$ cat config.mk
export PLATFORM = asap7
export DESIGN_NAME = led7seg_74hc595_receiver
export DESIGN_NICKNAME = d
export VERILOG_FILES = /design/src/rtl/led7seg_74hc595_receiver.sv
export SDC_FILE = /design/constraint.sdc
export NUM_CORES = 1
export LEC_CHECK = 0
export BUFFER_PORTS_ARGS = -buffer_cell BUFx2_ASAP7_75t_R
export CAP_MARGIN = 15
export CORE_MARGIN = 1
export CORE_UTILIZATION = 40
export CORNER = TC
export DETAILED_ROUTE_END_ITERATION = 16
export SYNTH_ARGS = -nofsm -noshare
export SYNTH_HDL_FRONTEND = slang
export SYNTH_SLANG_ARGS = --single-unit
$ cat constraint.sdc
# times in ps, capacitances in fF
create_clock -name clk -period 765 [get_ports clk]
set_input_delay 38.25 -clock clk [delete_from_list [all_inputs] [get_ports clk]]
set_output_delay 38.25 -clock clk [all_outputs]
set_load 0.5 [all_outputs]
$ cat src/rtl/led7seg_74hc595_receiver.sv
// Receive side of the 74HC595 LED7seg serial link: oversamples sclk/rclk/dio,
// reassembles digit words, collects a full frame and decodes segments back to BCD.

module led7seg_digit_decode (
  input  logic [6:0] seg,
  output logic [3:0] bcd,
  output logic       ok
);
  // Active-low patterns; dp is not part of the lookup.
  always_comb begin
    bcd = 4'hF;
    ok  = 1'b0;
    case (seg)
      7'h40: begin bcd = 4'd0; ok = 1'b1; end
      7'h79: begin bcd = 4'd1; ok = 1'b1; end
      7'h24: begin bcd = 4'd2; ok = 1'b1; end
      7'h30: begin bcd = 4'd3; ok = 1'b1; end
      7'h19: begin bcd = 4'd4; ok = 1'b1; end
      7'h12: begin bcd = 4'd5; ok = 1'b1; end
      7'h02: begin bcd = 4'd6; ok = 1'b1; end
      7'h78: begin bcd = 4'd7; ok = 1'b1; end
      7'h00: begin bcd = 4'd8; ok = 1'b1; end
      7'h10: begin bcd = 4'd9; ok = 1'b1; end
      default: begin bcd = 4'hF; ok = 1'b0; end
    endcase
  end
endmodule

module led7seg_74hc595_receiver #(
  parameter int DIG_NUM     = 8,
  parameter int SEG_NUM     = 8,
  parameter int SYNC_STAGES = 2
) (
  input  logic                       clk,
  input  logic                       rst,
  input  logic                       sclk,
  input  logic                       rclk,
  input  logic                       dio,
  output logic [DIG_NUM*SEG_NUM-1:0] dat,
  output logic                       vld,
  output logic [4*DIG_NUM-1:0]       bcd,
  output logic [DIG_NUM-1:0]         bcd_ok,
  output logic                       err
);
  localparam int WORD_W  = SEG_NUM + DIG_NUM;
  localparam int CNT_MAX = WORD_W + 1;
  localparam int CNT_W   = $clog2(CNT_MAX + 1);

  typedef enum logic [1:0] {IDLE, SHIFT, CHECK} state_t;

  // Line index: 0 = sclk, 1 = rclk, 2 = dio
  logic [2:0]                  pins;
  logic [2:0][SYNC_STAGES-1:0] sync_q;
  logic [2:0]                  line_s;
  logic [1:0]                  prev_q;
  logic                        sclk_rise, rclk_rise, dio_s;

  assign pins = {dio, rclk, sclk};

  always_ff @(posedge clk or posedge rst) begin
    if (rst) begin
      sync_q <= '0;
      prev_q <= '0;
    end else begin
      for (int i = 0; i < 3; i++)
        sync_q[i] <= {sync_q[i][SYNC_STAGES-2:0], pins[i]};
      prev_q <= line_s[1:0];
    end
  end

  always_comb begin
    line_s = '0;
    for (int i = 0; i < 3; i++) line_s[i] = sync_q[i][SYNC_STAGES-1];
  end

  assign sclk_rise = line_s[0] & ~prev_q[0];
  assign rclk_rise = line_s[1] & ~prev_q[1];
  assign dio_s     = line_s[2];

  state_t              state_q, state_d;
  logic [WORD_W-1:0]   shreg_q, word_q;
  logic [CNT_W-1:0]    bit_cnt_q, word_cnt_q;

  // On a simultaneous sclk/rclk rise the latch sees the pre-shift register and
  // the new bit becomes bit 1 of the following word.
  always_ff @(posedge clk or posedge rst) begin
    if (rst) begin
      state_q    <= IDLE;
      shreg_q    <= '0;
      word_q     <= '0;
      bit_cnt_q  <= '0;
      word_cnt_q <= '0;
    end else begin
      state_q <= state_d;
      if (sclk_rise) shreg_q <= {shreg_q[WORD_W-2:0], dio_s};
      if (rclk_rise) begin
        word_q     <= shreg_q;
        word_cnt_q <= bit_cnt_q;
        bit_cnt_q  <= sclk_rise ? CNT_W'(1) : '0;
      end else if (sclk_rise && bit_cnt_q != CNT_W'(CNT_MAX)) begin
        bit_cnt_q <= bit_cnt_q + 1'b1;
      end
    end
  end

  always_comb begin
    state_d = state_q;
    case (state_q)
      IDLE:    if (rclk_rise) state_d = CHECK;
               else if (sclk_rise) state_d = SHIFT;
      SHIFT:   if (rclk_rise) state_d = CHECK;
      CHECK:   if (rclk_rise) state_d = CHECK;
               else if (sclk_rise || bit_cnt_q != '0) state_d = SHIFT;
               else state_d = IDLE;
      default: state_d = IDLE;
    endcase
  end

  logic [SEG_NUM-1:0]                frame_seg;
  logic [DIG_NUM-1:0]                word_sel, mask_q;
  logic [DIG_NUM-1:0][SEG_NUM-1:0]   frame_q;
  logic                              sel_onehot, accept, reject, frame_done;
  logic [DIG_NUM-1:0][3:0]           dec_bcd;
  logic [DIG_NUM-1:0]                dec_ok;

  assign frame_seg  = word_q[WORD_W-1 -: SEG_NUM];
  assign word_sel   = word_q[DIG_NUM-1:0];
  assign sel_onehot = (word_sel != '0) && ((word_sel & (word_sel - 1'b1)) == '0);
  assign accept     = (state_q == CHECK) && (word_cnt_q == CNT_W'(WORD_W)) && sel_onehot;
  assign reject     = (state_q == CHECK) && !accept;
  assign frame_done = &mask_q;

  for (genvar g = 0; g < DIG_NUM; g++) begin : g_dec
    led7seg_digit_decode u_dec (
      .seg (frame_q[g][6:0]),
      .bcd (dec_bcd[g]),
      .ok  (dec_ok[g])
    );
  end

  // The select field doubles as the mask bit to set, so no index decode is needed.
  always_ff @(posedge clk or posedge rst) begin
    if (rst) begin
      frame_q <= '0;
      mask_q  <= '0;
      dat     <= '0;
      bcd     <= '0;
      bcd_ok  <= '0;
      vld     <= 1'b0;
      err     <= 1'b0;
    end else begin
      vld    <= frame_done;
      err    <= reject;
      mask_q <= (frame_done ? '0 : mask_q) | (accept ? word_sel : '0);
      for (int i = 0; i < DIG_NUM; i++)
        if (accept && word_sel[i]) frame_q[i] <= frame_seg;
      if (frame_done) begin
        dat    <= frame_q;
        bcd    <= dec_bcd;
        bcd_ok <= dec_ok;
      end
    end
  end
endmodule

==> impl_metrics.env, run 1 <==
export IMPL_rsz0062_at_grt="no"
export IMPL_stdcell_area_um2=197
export IMPL_drt_total_wl_um=3350
export IMPL_cap_violations=0
export IMPL_drive_gt1_frac=0.268
export IMPL_placed_area_um2=188
export IMPL_drt_first_iter_violations=273
export IMPL_ff_latch_area_um2=87.2
export IMPL_grt_start_max_net_pins=103
export IMPL_synth_top_area_frac=0.507
export IMPL_status="finished clean"
export IMPL_drv_slew=0
export IMPL_synth_warnings=1
export IMPL_power_density_nw_per_um2=3170
export IMPL_finalNetCount=1490
export IMPL_antennaDiodeCount=0
export IMPL_die_h_um=22.7
export IMPL_grt_pass1_vias=10100
export IMPL_netlist_area_um2=172
export IMPL_ys_ff_latch=230
export IMPL_wl_m3_um=1620
export IMPL_fin_crit_sh=0.539
export IMPL_drc=0
export IMPL_synth_seq_area_share=0.507
export IMPL_clock_latency_ps=102
export IMPL_grt_ovfl_total=0
export IMPL_final_setup_viol_count=0
export IMPL_cts_root_buf="BUFx4"
export IMPL_post_cts_setup_buffer_count=0
export IMPL_htree_levels=1
export IMPL_wl_m4_um=254
export IMPL_die_w_um=22.7
export IMPL_num_vias=11400
export IMPL_synth_top_area_cell="DFFASRHQNx1"
export IMPL_path_class="reg -> reg"
export IMPL_final_util=0.463
export IMPL_drtAntennaViolNets=0
export IMPL_io_buffers=110
export IMPL_rows=76
export IMPL_fp_dieArea_um2=517
export IMPL_place_inst=1588
export IMPL_worst_clock_skew_ps=8.18
export IMPL_ys_types=40
export IMPL_cp_end_kind="flop"
export IMPL_period_minus_slack_ps=412
export IMPL_startpoint_type="flop"
export IMPL_syn_inst=1182
export IMPL_fmax_ghz=2.43
export IMPL_post_dp_hpwl_um=2270
export IMPL_cts_buffers=28
export IMPL_worstPathMaxFanout=20
export IMPL_firstDrtPassIters=4
export IMPL_initial_core_util=0.405
export IMPL_worstPathRequired_ps=842
export IMPL_relSlewSlack=0.0510
export IMPL_syn_avg_cell_area_um2=0.146
export IMPL_syn2layout_area_growth_pct=14.3
export IMPL_arrival_ps=489
export IMPL_hp_class="in -> async"
export IMPL_cts_tree="built"
export IMPL_worst_pin_slew_ps=304
export IMPL_gp_congestion=0.562
export IMPL_track_usage=0.0777
export IMPL_m2_length_um=1390
export IMPL_fill_cells=2278
export IMPL_wire_per_inst_um=2.02
export IMPL_tns_ps=0
export IMPL_ioPinCount=111
export IMPL_cts_clk_slew_worst_paths_ps=17
export IMPL_netlist_top_cells_area="DFFASRHQNx1 (51%), OA21x2 (8.2%), NAND2x1 (7.0%), INVx1 (5.0%), AOI21x1 (4.5%)"
export IMPL_clock_path_buffers=3
export IMPL_viasPerCell=6.85
export IMPL_core_area_um2=424
export IMPL_grt_pass1_wl_um=5290
export IMPL_hold_viol=0
export IMPL_p_leak_nw=156
export IMPL_multi_input_area_um2=68.9
export IMPL_final_cells=1657
export IMPL_clock_sinks=230
export IMPL_peakVddDrop_mv=1.55
[cell usage in the layout (no fill, tap or decap), drive strengths merged, types with 15 or more instances in the layout]
cell	count
AND3	66
NAND2	138
DFFASRHQN	230
NOR2	19
AND2	33
TIEHI	230
OR3	22
AND4	37
OA21	138
BUF	184
INV	196
AO21	27
AND5	15
AOI21	66
OR4	15
[through the flow]
stage	hold slack, ps	worst slack, ps	total power [mW]
after global routing	13.7	335	0.646
after detailed placement	43.8	359	0.323
after global placement	43.7	363	0.323
final	19.9	353	0.624
after CTS	7.61	355	0.629
after floorplan	27.9	93.8	0.319
[final cells by class]
cell class | instances | area share
clock buffer | 50 | 0.0378
tie | 230 | 0.0512
inverter | 196 | 0.0440
tap | 152 | 0.0225
timing repair buffer | 134 | 0.0506
multi-input combinational | 665 | 0.350
sequential | 230 | 0.443
[where the power goes]
group          total [mW]  leakage, nW  internal (mW)  switching [mW]
sequential          0.269         34.6          0.237          0.0316
combinational      0.0506          111         0.0180          0.0325
clock               0.304         9.77          0.179           0.125
total               0.624          156          0.434           0.189
[path summary, 6_finish.rpt]
| path | startpoint | endpoint | slack, ps | cells after the start |
|---|---|---|---|---|
| max reg2reg | word_q[3]$_DFFE_PP0P_ | frame_q[43]$_DFFE_PP0P_ | 353 | 5 |
| max | word_q[3]$_DFFE_PP0P_ | frame_q[43]$_DFFE_PP0P_ | 353 | 5 |
| min in group clk | dio | sync_q[4]$_DFF_PP0_ | 22 | 6 |
| min reg2reg | sync_q[2]$_DFF_PP0_ | line_s[1]$_DFF_PP0_ | 47 | 1 |
| max in group asynchronous | rst | mask_q[1]$_DFF_PP0_ | 499 | 7 |
| min | rst | dat[21]$_DFFE_PP0P_ | 20 | 6 |
[Yosys cell counts, drive strengths merged]
| library cell | instances |
|---|---|
| AND4 | 37 |
| AO31 | 4 |
| NOR2 | 19 |
| XNOR2 | 5 |
| AOI22 | 5 |
| OR5 | 12 |
| NAND2 | 138 |
| DFFASRHQN | 230 |
| MAJ | 1 |
| INV | 196 |
| NOR3 | 6 |
| AND5 | 15 |
| OA211 | 12 |
| AO22 | 4 |
| AO221 | 8 |
| OR2 | 7 |
| AND2 | 33 |
| OAI21 | 12 |
| AND3 | 66 |
| AO32 | 1 |
| OA22 | 1 |
| AOI211 | 1 |
| BUF | 90 |
| OR4 | 15 |
| TIEHI | 1 |
| AOI21 | 66 |
| OA31 | 2 |
| OR3 | 22 |
| OA21 | 138 |
| AO21 | 27 |
| NAND3 | 4 |
| XOR2 | 4 |
[cell families (layout without fill, tap and decap cells)]
| group | after synthesis | in the layout | share of synthesized area |
|---|---|---|---|
| xor gates and xnor gates | 9 | 9 | 0.00839 |
| DFF | 230 | 230 | 0.507 |
| AOI/OAI and AO/OA | 281 | 281 | 0.181 |
| adders and majority gates | 1 | 1 | 0.000763 |
| and+or+nand+nor | 374 | 374 | 0.210 |
| buffers and inverters | 286 | 380 | 0.0925 |
| other | 1 | 230 | 0.000254 |
[metal layers]
| metal | GRT usage | part of all wire |
|---|---|---|
| M3 | 0.154 | 0.48 |
| M7 | 0 | 0 |
| M4 | 0.0198 | 0.076 |
| M2 | 0.192 | 0.42 |
| M5 | 0.0156 | 0.025 |
| M6 | 0 | 0 |
[state kept, by name, summed over array words and instances (netlist names), 5 cells and up]
register    count
shreg_q        16
bcd            32
word_q         16
mask_q          8
bcd_ok          8
frame_q        64
dat            64
word_cnt_q      5
bit_cnt_q       5
[critical path: stages, from the launching register on]
cell and delay, ps:
DFFASRHQNx1 97, OA211x2 62, OA211x2 45, NAND3x1 88, NOR2x2 65, AOI21x1 22
[timing repair]
action | in CTS | in global routing
hold buffers | 17 | 2
endpoints found under the hold margin | 78 | 13
gates resized for setup | 0 | 0
Note: power is estimated with default switching activity, not from simulation.
==> inputs of run 2 (changes only) <==
Clock period 765 ps to 410 ps, I/O delays scaled along.
==> run 2 against run 1 <==
Die area is the same. Global-route usage grew 0.17 points. Cell count grew 1.1%. Critical path depth is the same. Maximum frequency grew 16%. First-iteration DRC count grew 30%. Critical endpoint is now frame_q[26]$_DFFE_PP0P_. Setup slack lost 300 ps. Clock skew shrank 0.54 ps. Via count grew 0.23%.
==> impl_metrics.env, run 2 (same netlist as run 1, synthesis figures left out) <==
export IMPL_status="finished clean"
export IMPL_relSlewSlack=0.239
export IMPL_cts_tree="built"
export IMPL_initial_core_util=0.405
export IMPL_grt_pass1_wl_um=5380
export IMPL_worst_pin_slew_ps=244
export IMPL_critPathCapture="frame_q[26]$_DFFE_PP0P_"
export IMPL_cp_cell_sequence="OA211x2 > OA211x2 > NAND3x1 > NOR3x2 > AOI21x1"
export IMPL_final_cell_mix="DFFASRHQNx1 (230), TIEHIx1 (230), INVx1 (194)"
export IMPL_syn2layout_area_growth_pct=15.3
export IMPL_cp_num_buf_inv=0
export IMPL_hp_class="in -> async"
export IMPL_drive_gt1_frac=0.277
export IMPL_p_leak_nw=159
export IMPL_grt_pass1_vias=10400
export IMPL_top_regs="dat x64, frame_q x64, bcd x32"
export IMPL_drt_first_iter_violations=355
export IMPL_worst_clock_skew_ps=7.64
export IMPL_clock_sinks=230
export IMPL_startpoint_type="flop"
export IMPL_hold_viol=0
export IMPL_drtAntennaViolNets=0
export IMPL_m2_length_um=1420
export IMPL_die_w_um=22.7
export IMPL_track_usage=0.0793
export IMPL_slowest_delay_ps=97
export IMPL_drv_slew=0
export IMPL_grt_start_max_net_pins=67
export IMPL_antennaDiodeCount=0
export IMPL_gp_congestion=0.528
export IMPL_rr_startpoint="word_q[3]$_DFFE_PP0P_"
export IMPL_worstPathRequired_ps=487
export IMPL_r2r_slack_ps=56
export IMPL_rsz0062_at_grt="no"
export IMPL_viasPerCell=6.79
export IMPL_rr_worst_depth=5
export IMPL_cp_end_kind="flop"
export IMPL_io_buffers=110
export IMPL_cts_root_buf="BUFx4"
export IMPL_cp_top_family="compound AO/OA/AOI/OAI gates"
export IMPL_worstReg2RegEnd="frame_q[26]$_DFFE_PP0P_"
export IMPL_drt_total_wl_um=3390
export IMPL_tns_ps=0
export IMPL_fin_crit_sh=0.863
export IMPL_worst_path_stages=5
export IMPL_grt_ovfl_total=0
export IMPL_power_mw=1.15
export IMPL_fmax_ghz=2.83
export IMPL_finalNetCount=1510
export IMPL_ioPinCount=111
export IMPL_postCtsResizedCells=0
export IMPL_worstPathMaxFanout=9
export IMPL_drc=0
export IMPL_power_density_nw_per_um2=5800
export IMPL_arrival_ps=431
export IMPL_die_h_um=22.7
export IMPL_num_vias=11400
export IMPL_rows=76
export IMPL_cts_buffers=29
export IMPL_htree_levels=1
export IMPL_path_class="reg -> reg"
export IMPL_fill_cells=2314
export IMPL_clock_path_buffers=3
export IMPL_core_area_um2=424
export IMPL_clock_latency_ps=103
export IMPL_wl_m4_um=219
export IMPL_wl_m3_um=1670
export IMPL_wire_per_inst_um=2.03
export IMPL_startpoint="word_q[3]$_DFFE_PP0P_"
export IMPL_cap_violations=0
export IMPL_post_dp_hpwl_um=2330
export IMPL_period_minus_slack_ps=354
export IMPL_final_setup_viol_count=0
export IMPL_worst_path_max_delay_cell="DFFASRHQNx1"
export IMPL_firstDrtPassIters=4
export IMPL_timing_critical_path_mode_cell="OA211x2"
export IMPL_cts_clk_slew_worst_paths_ps=15
export IMPL_fp_dieArea_um2=517
export IMPL_peakVddDrop_mv=1.87
==> run 2: cell count changes in the layout (fill, tap and decap cells not counted), sizes merged <==
cell,previous run,this run
BUF,184,200
INV,196,198
==> run 2: cell type report <==
| type | count | area (um^2) | share of cell area |
|---|---|---|---|
| Sequential cell | 230 | 87.2 | 0.440 |
| Multi-Input combinational cell | 665 | 68.9 | 0.347 |
| Timing Repair Buffer | 153 | 11.9 | 0.0601 |
| Tie cell | 230 | 10.1 | 0.0507 |
| Inverter | 196 | 8.69 | 0.0438 |
| Clock buffer | 47 | 6.98 | 0.0352 |
| Tap cell | 152 | 4.43 | 0.0223 |
| Clock inverter | 2 | 0.146 | 0.000735 |
==> run 2: through the flow <==
stage               cells  cell area (um^2)  hold slack [ps]  utilization  setup slack (ps)
floorplan            1411               182             10.1            -              81.3
global placement     1603               190             25.9        0.447              64.7
detailed placement   1603               190             26.0        0.447              62.3
CTS                  1675               198             12.8        0.467              57.1
global route         1675               198             12.0        0.467              46.8
finish               1675               198             16.1        0.467              56.1
==> run 2: worst min-delay path, cell delays in order <==
cell and delay (ps):
BUFx2 15, BUFx2 17, BUFx2 17, BUFx2 17
BUFx2 21, INVx6 10, BUFx6f 33
==> run 2: how the worst min path moves through the flow <==
stage,end,cells after the start
after floorplan,sync_q[0]$_DFF_PP0_,0
after global placement,sync_q[4]$_DFF_PP0_,1
after detailed placement,sync_q[0]$_DFF_PP0_,1
after CTS,sync_q[4]$_DFF_PP0_,7
after global routing,sync_q[4]$_DFF_PP0_,7
final,frame_q[16]$_DFFE_PP0P_,7
==> run 2: timing repair <==
| action | 4_1_cts | 5_1_grt |
|---|---|---|
| hold buffers | 23 | 0 |
| endpoints found under the setup margin | 0 | 0 |
| endpoints found under the hold margin | 135 | 0 |
| setup buffers | 0 | 0 |
==> run 2: per-layer routing <==
layer,global-route usage,up-vias,part of all wire
M1,-,4302,-
M2,0.196,6489,0.42
M3,0.160,486,0.49
M4,0.0161,102,0.065
M5,0.0164,0,0.024
M6,0,0,0
M7,0,-,0
==> run 2: power breakdown <==
group,switching [mW],internal [mW]
logic,0.0632,0.0352
clock network,0.235,0.316
registers,0.0589,0.442
==> inputs of run 3 (changes only) <==
Settings changed: ABC_AREA set to 1.
==> run 3 against run 2 <==
First-iteration DRC count fell by 22%. Wire length up 3.7%. Hold slack worse by 9.8 ps. Design area rose by 11%. Non-clock buffer count decreased by 1. Utilization shrank 0.92 points.
==> impl_metrics.env, run 3 <==
export IMPL_wl_m3_um=1830
export IMPL_wire_per_inst_um=1.88
export IMPL_hp_class="in -> reg"
export IMPL_ys_types=32
export IMPL_p_int_uw=735
export IMPL_top_regs="dat x64, frame_q x64, bcd x32"
export IMPL_netlist_top_cells_area="DFFASRHQNx1 (45%), NOR2x1 (9.7%), NAND3x1 (6.8%), OAI21x1 (6.5%), AO21x1 (5.2%)"
export IMPL_antennaDiodeCount=0
export IMPL_finalNetCount=1711
export IMPL_yosys_area_share_simple=0.314
export IMPL_drv_slew=0
export IMPL_post_dp_hpwl_um=2550
export IMPL_cts_clk_slew_worst_paths_ps=17
export IMPL_netlist_area_um2=194
export IMPL_setup_slack_ps=52.6
export IMPL_core_area_um2=481
export IMPL_hold_viol=0
export IMPL_tns_ps=0
export IMPL_synth_warnings=1
export IMPL_path_class="reg -> reg"
export IMPL_drtAntennaViolNets=0
export IMPL_cts_tree="built"
export IMPL_syn_inst=1371
export IMPL_relSlewSlack=0.274
export IMPL_track_usage=0.0745
export IMPL_initial_core_util=0.403
export IMPL_clock_latency_ps=84
export IMPL_synth_compound_area_frac=0.151
export IMPL_ys_ff_latch=230
export IMPL_arrival_ps=431
export IMPL_synth_fa_ha_area_frac=0
export IMPL_combPwrFrac=0.156
export IMPL_synth_commonest_cells="DFFASRHQNx1 (230), INVx1 (230), NOR2x1 (215)"
export IMPL_worstPathMaxFanout=37
export IMPL_synthArstFlopShare=1.00
export IMPL_cts_root_buf="BUFx8"
export IMPL_syn2layout_area_growth_pct=13.6
export IMPL_hold_ws_ps=6.25
export IMPL_grt_pass1_wl_um=5770
export IMPL_viasPerCell=6.39
export IMPL_clkPwrFrac=0.460
export IMPL_grt_pass1_vias=11300
export IMPL_firstDrtPassIters=3
export IMPL_peakVddDrop_mv=3.64
export IMPL_cap_violations=0
export IMPL_synth_comb_area_leader="simple AND/OR/NAND/NOR gates"
export IMPL_worst_pin_slew_ps=232
export IMPL_status="finished clean"
export IMPL_grt_start_max_net_pins=75
export IMPL_fmax_ghz=2.80
export IMPL_ioPinCount=111
export IMPL_clock_path_buffers=3
export IMPL_gp_congestion=0.537
export IMPL_worstPathRequired_ps=484
export IMPL_p_leak_nw=168
export IMPL_worst_clock_skew_ps=8.34
export IMPL_drive_gt1_frac=0.165
export IMPL_syn_avg_cell_area_um2=0.141
export IMPL_wl_m4_um=189
export IMPL_seq_power_share=0.385
export IMPL_synth_xor_area_frac=0
export IMPL_cts_buffers=15
export IMPL_die_w_um=24.0
export IMPL_power_switching_share=0.354
export IMPL_rsz0062_at_grt="no"
export IMPL_post_cts_setup_buffer_count=0
export IMPL_fp_dieArea_um2=577
export IMPL_drt_first_iter_violations=276
export IMPL_drc=0
export IMPL_synth_seq_area_share=0.450
export IMPL_ys_flop_type="DFFASRHQNx1"
export IMPL_num_vias=12000
export IMPL_grt_ovfl_total=0
export IMPL_power_density_nw_per_um2=5170
export IMPL_die_h_um=24.0
export IMPL_cp_end_kind="flop"
export IMPL_period_minus_slack_ps=357
export IMPL_synth_top_area_cell="DFFASRHQNx1"
export IMPL_switching_power_uw=403
export IMPL_htree_levels=1
export IMPL_postCtsResizedCells=0
export IMPL_final_setup_viol_count=0
export IMPL_startpoint_type="flop"
export IMPL_m2_length_um=1430
export IMPL_clock_sinks=230
export IMPL_fin_crit_sh=0.872
export IMPL_final_cell_mix="DFFASRHQNx1 (230), TIEHIx1 (230), INVx1 (229)"
export IMPL_rows=81
export IMPL_dp_slack_ps=66.5
export IMPL_synth_top_area_frac=0.450
export IMPL_io_buffers=110
export IMPL_drt_total_wl_um=3520
run 3: repair_timing:
item,in CTS,in global routing
hold buffers,16,2
setup endpoints to repair,0,0
hold endpoints to repair,80,2
run 3: cells by family (layout without fill, tap and decap cells):
logic type,Yosys count,count (layout)
DFF,230,230
buffers and inverters,296,410
AOI/OAI and AO/OA,277,277
other,1,230
and+or+nand+nor,567,567
run 3: metal layers:
metal  up-vias  share of wire  track usage
M4          82          0.054       0.0127
M3         385           0.52        0.159
M1        4717              -            -
M5           0          0.019       0.0124
M2        6810           0.41        0.177
M7           -              0            0
M6           0              0            0
run 3: layout make-up:
cell class / count / area (um^2)
clock buffer: 20 / 5.34
clock inverter: 5 / 0.467
fill: 2532 / 260
inverter: 233 / 10.3
multi-input combinational: 844 / 90.1
sequential: 230 / 87.2
tap: 162 / 4.72
tie: 230 / 10.1
timing repair buffer: 152 / 12.0
run 3: worst max-delay path, stage by stage (launching register included):
cell and delay [ps]:
DFFASRHQNx1 88, NAND2x2 31, NOR2x2 27, NAND2x2 20, INVx3 14, AOI21x1 16, NOR3x1 23, BUFx6f 42
NAND2x2 51, OAI21x1 16
run 3: metrics by stage:
stage	std cells	power [mW]	cell area (um^2)	util
final	1876	1.14	220	0.458
after global placement	1833	0.622	213	0.443
after global routing	1876	1.18	220	0.458
after CTS	1874	1.15	220	0.458
after detailed placement	1833	0.623	213	0.443
after floorplan	1600	0.594	204	-
run 3: worst paths after layout:
kind                                            start                 endpoint  slack [ps]  depth (start not counted)
worst max-delay path            word_q[0]$_DFFE_PP0P_  frame_q[58]$_DFFE_PP0P_          53                          9
worst min-delay path                             rclk      sync_q[2]$_DFF_PP0_           6                          5
worst max register to register  word_q[0]$_DFFE_PP0P_  frame_q[58]$_DFFE_PP0P_          53                          9
worst min register to register    sync_q[2]$_DFF_PP0_      line_s[1]$_DFF_PP0_          40                          1
max in group asynchronous                         rst   frame_q[7]$_DFFE_PP0P_         234                          6
min in group asynchronous                         rst  frame_q[57]$_DFFE_PP0P_          10                          5
run 3: power by group through the flow:
| stage | sequential (mW) | clock, mW | combinational [mW] |
|---|---|---|---|
| final | 0.438 | 0.523 | 0.177 |
| after global routing | 0.439 | 0.552 | 0.187 |
| after CTS | 0.439 | 0.531 | 0.178 |
| after detailed placement | 0.448 | 0 | 0.175 |
| after global placement | 0.448 | 0 | 0.174 |
| after floorplan | 0.443 | 0 | 0.151 |
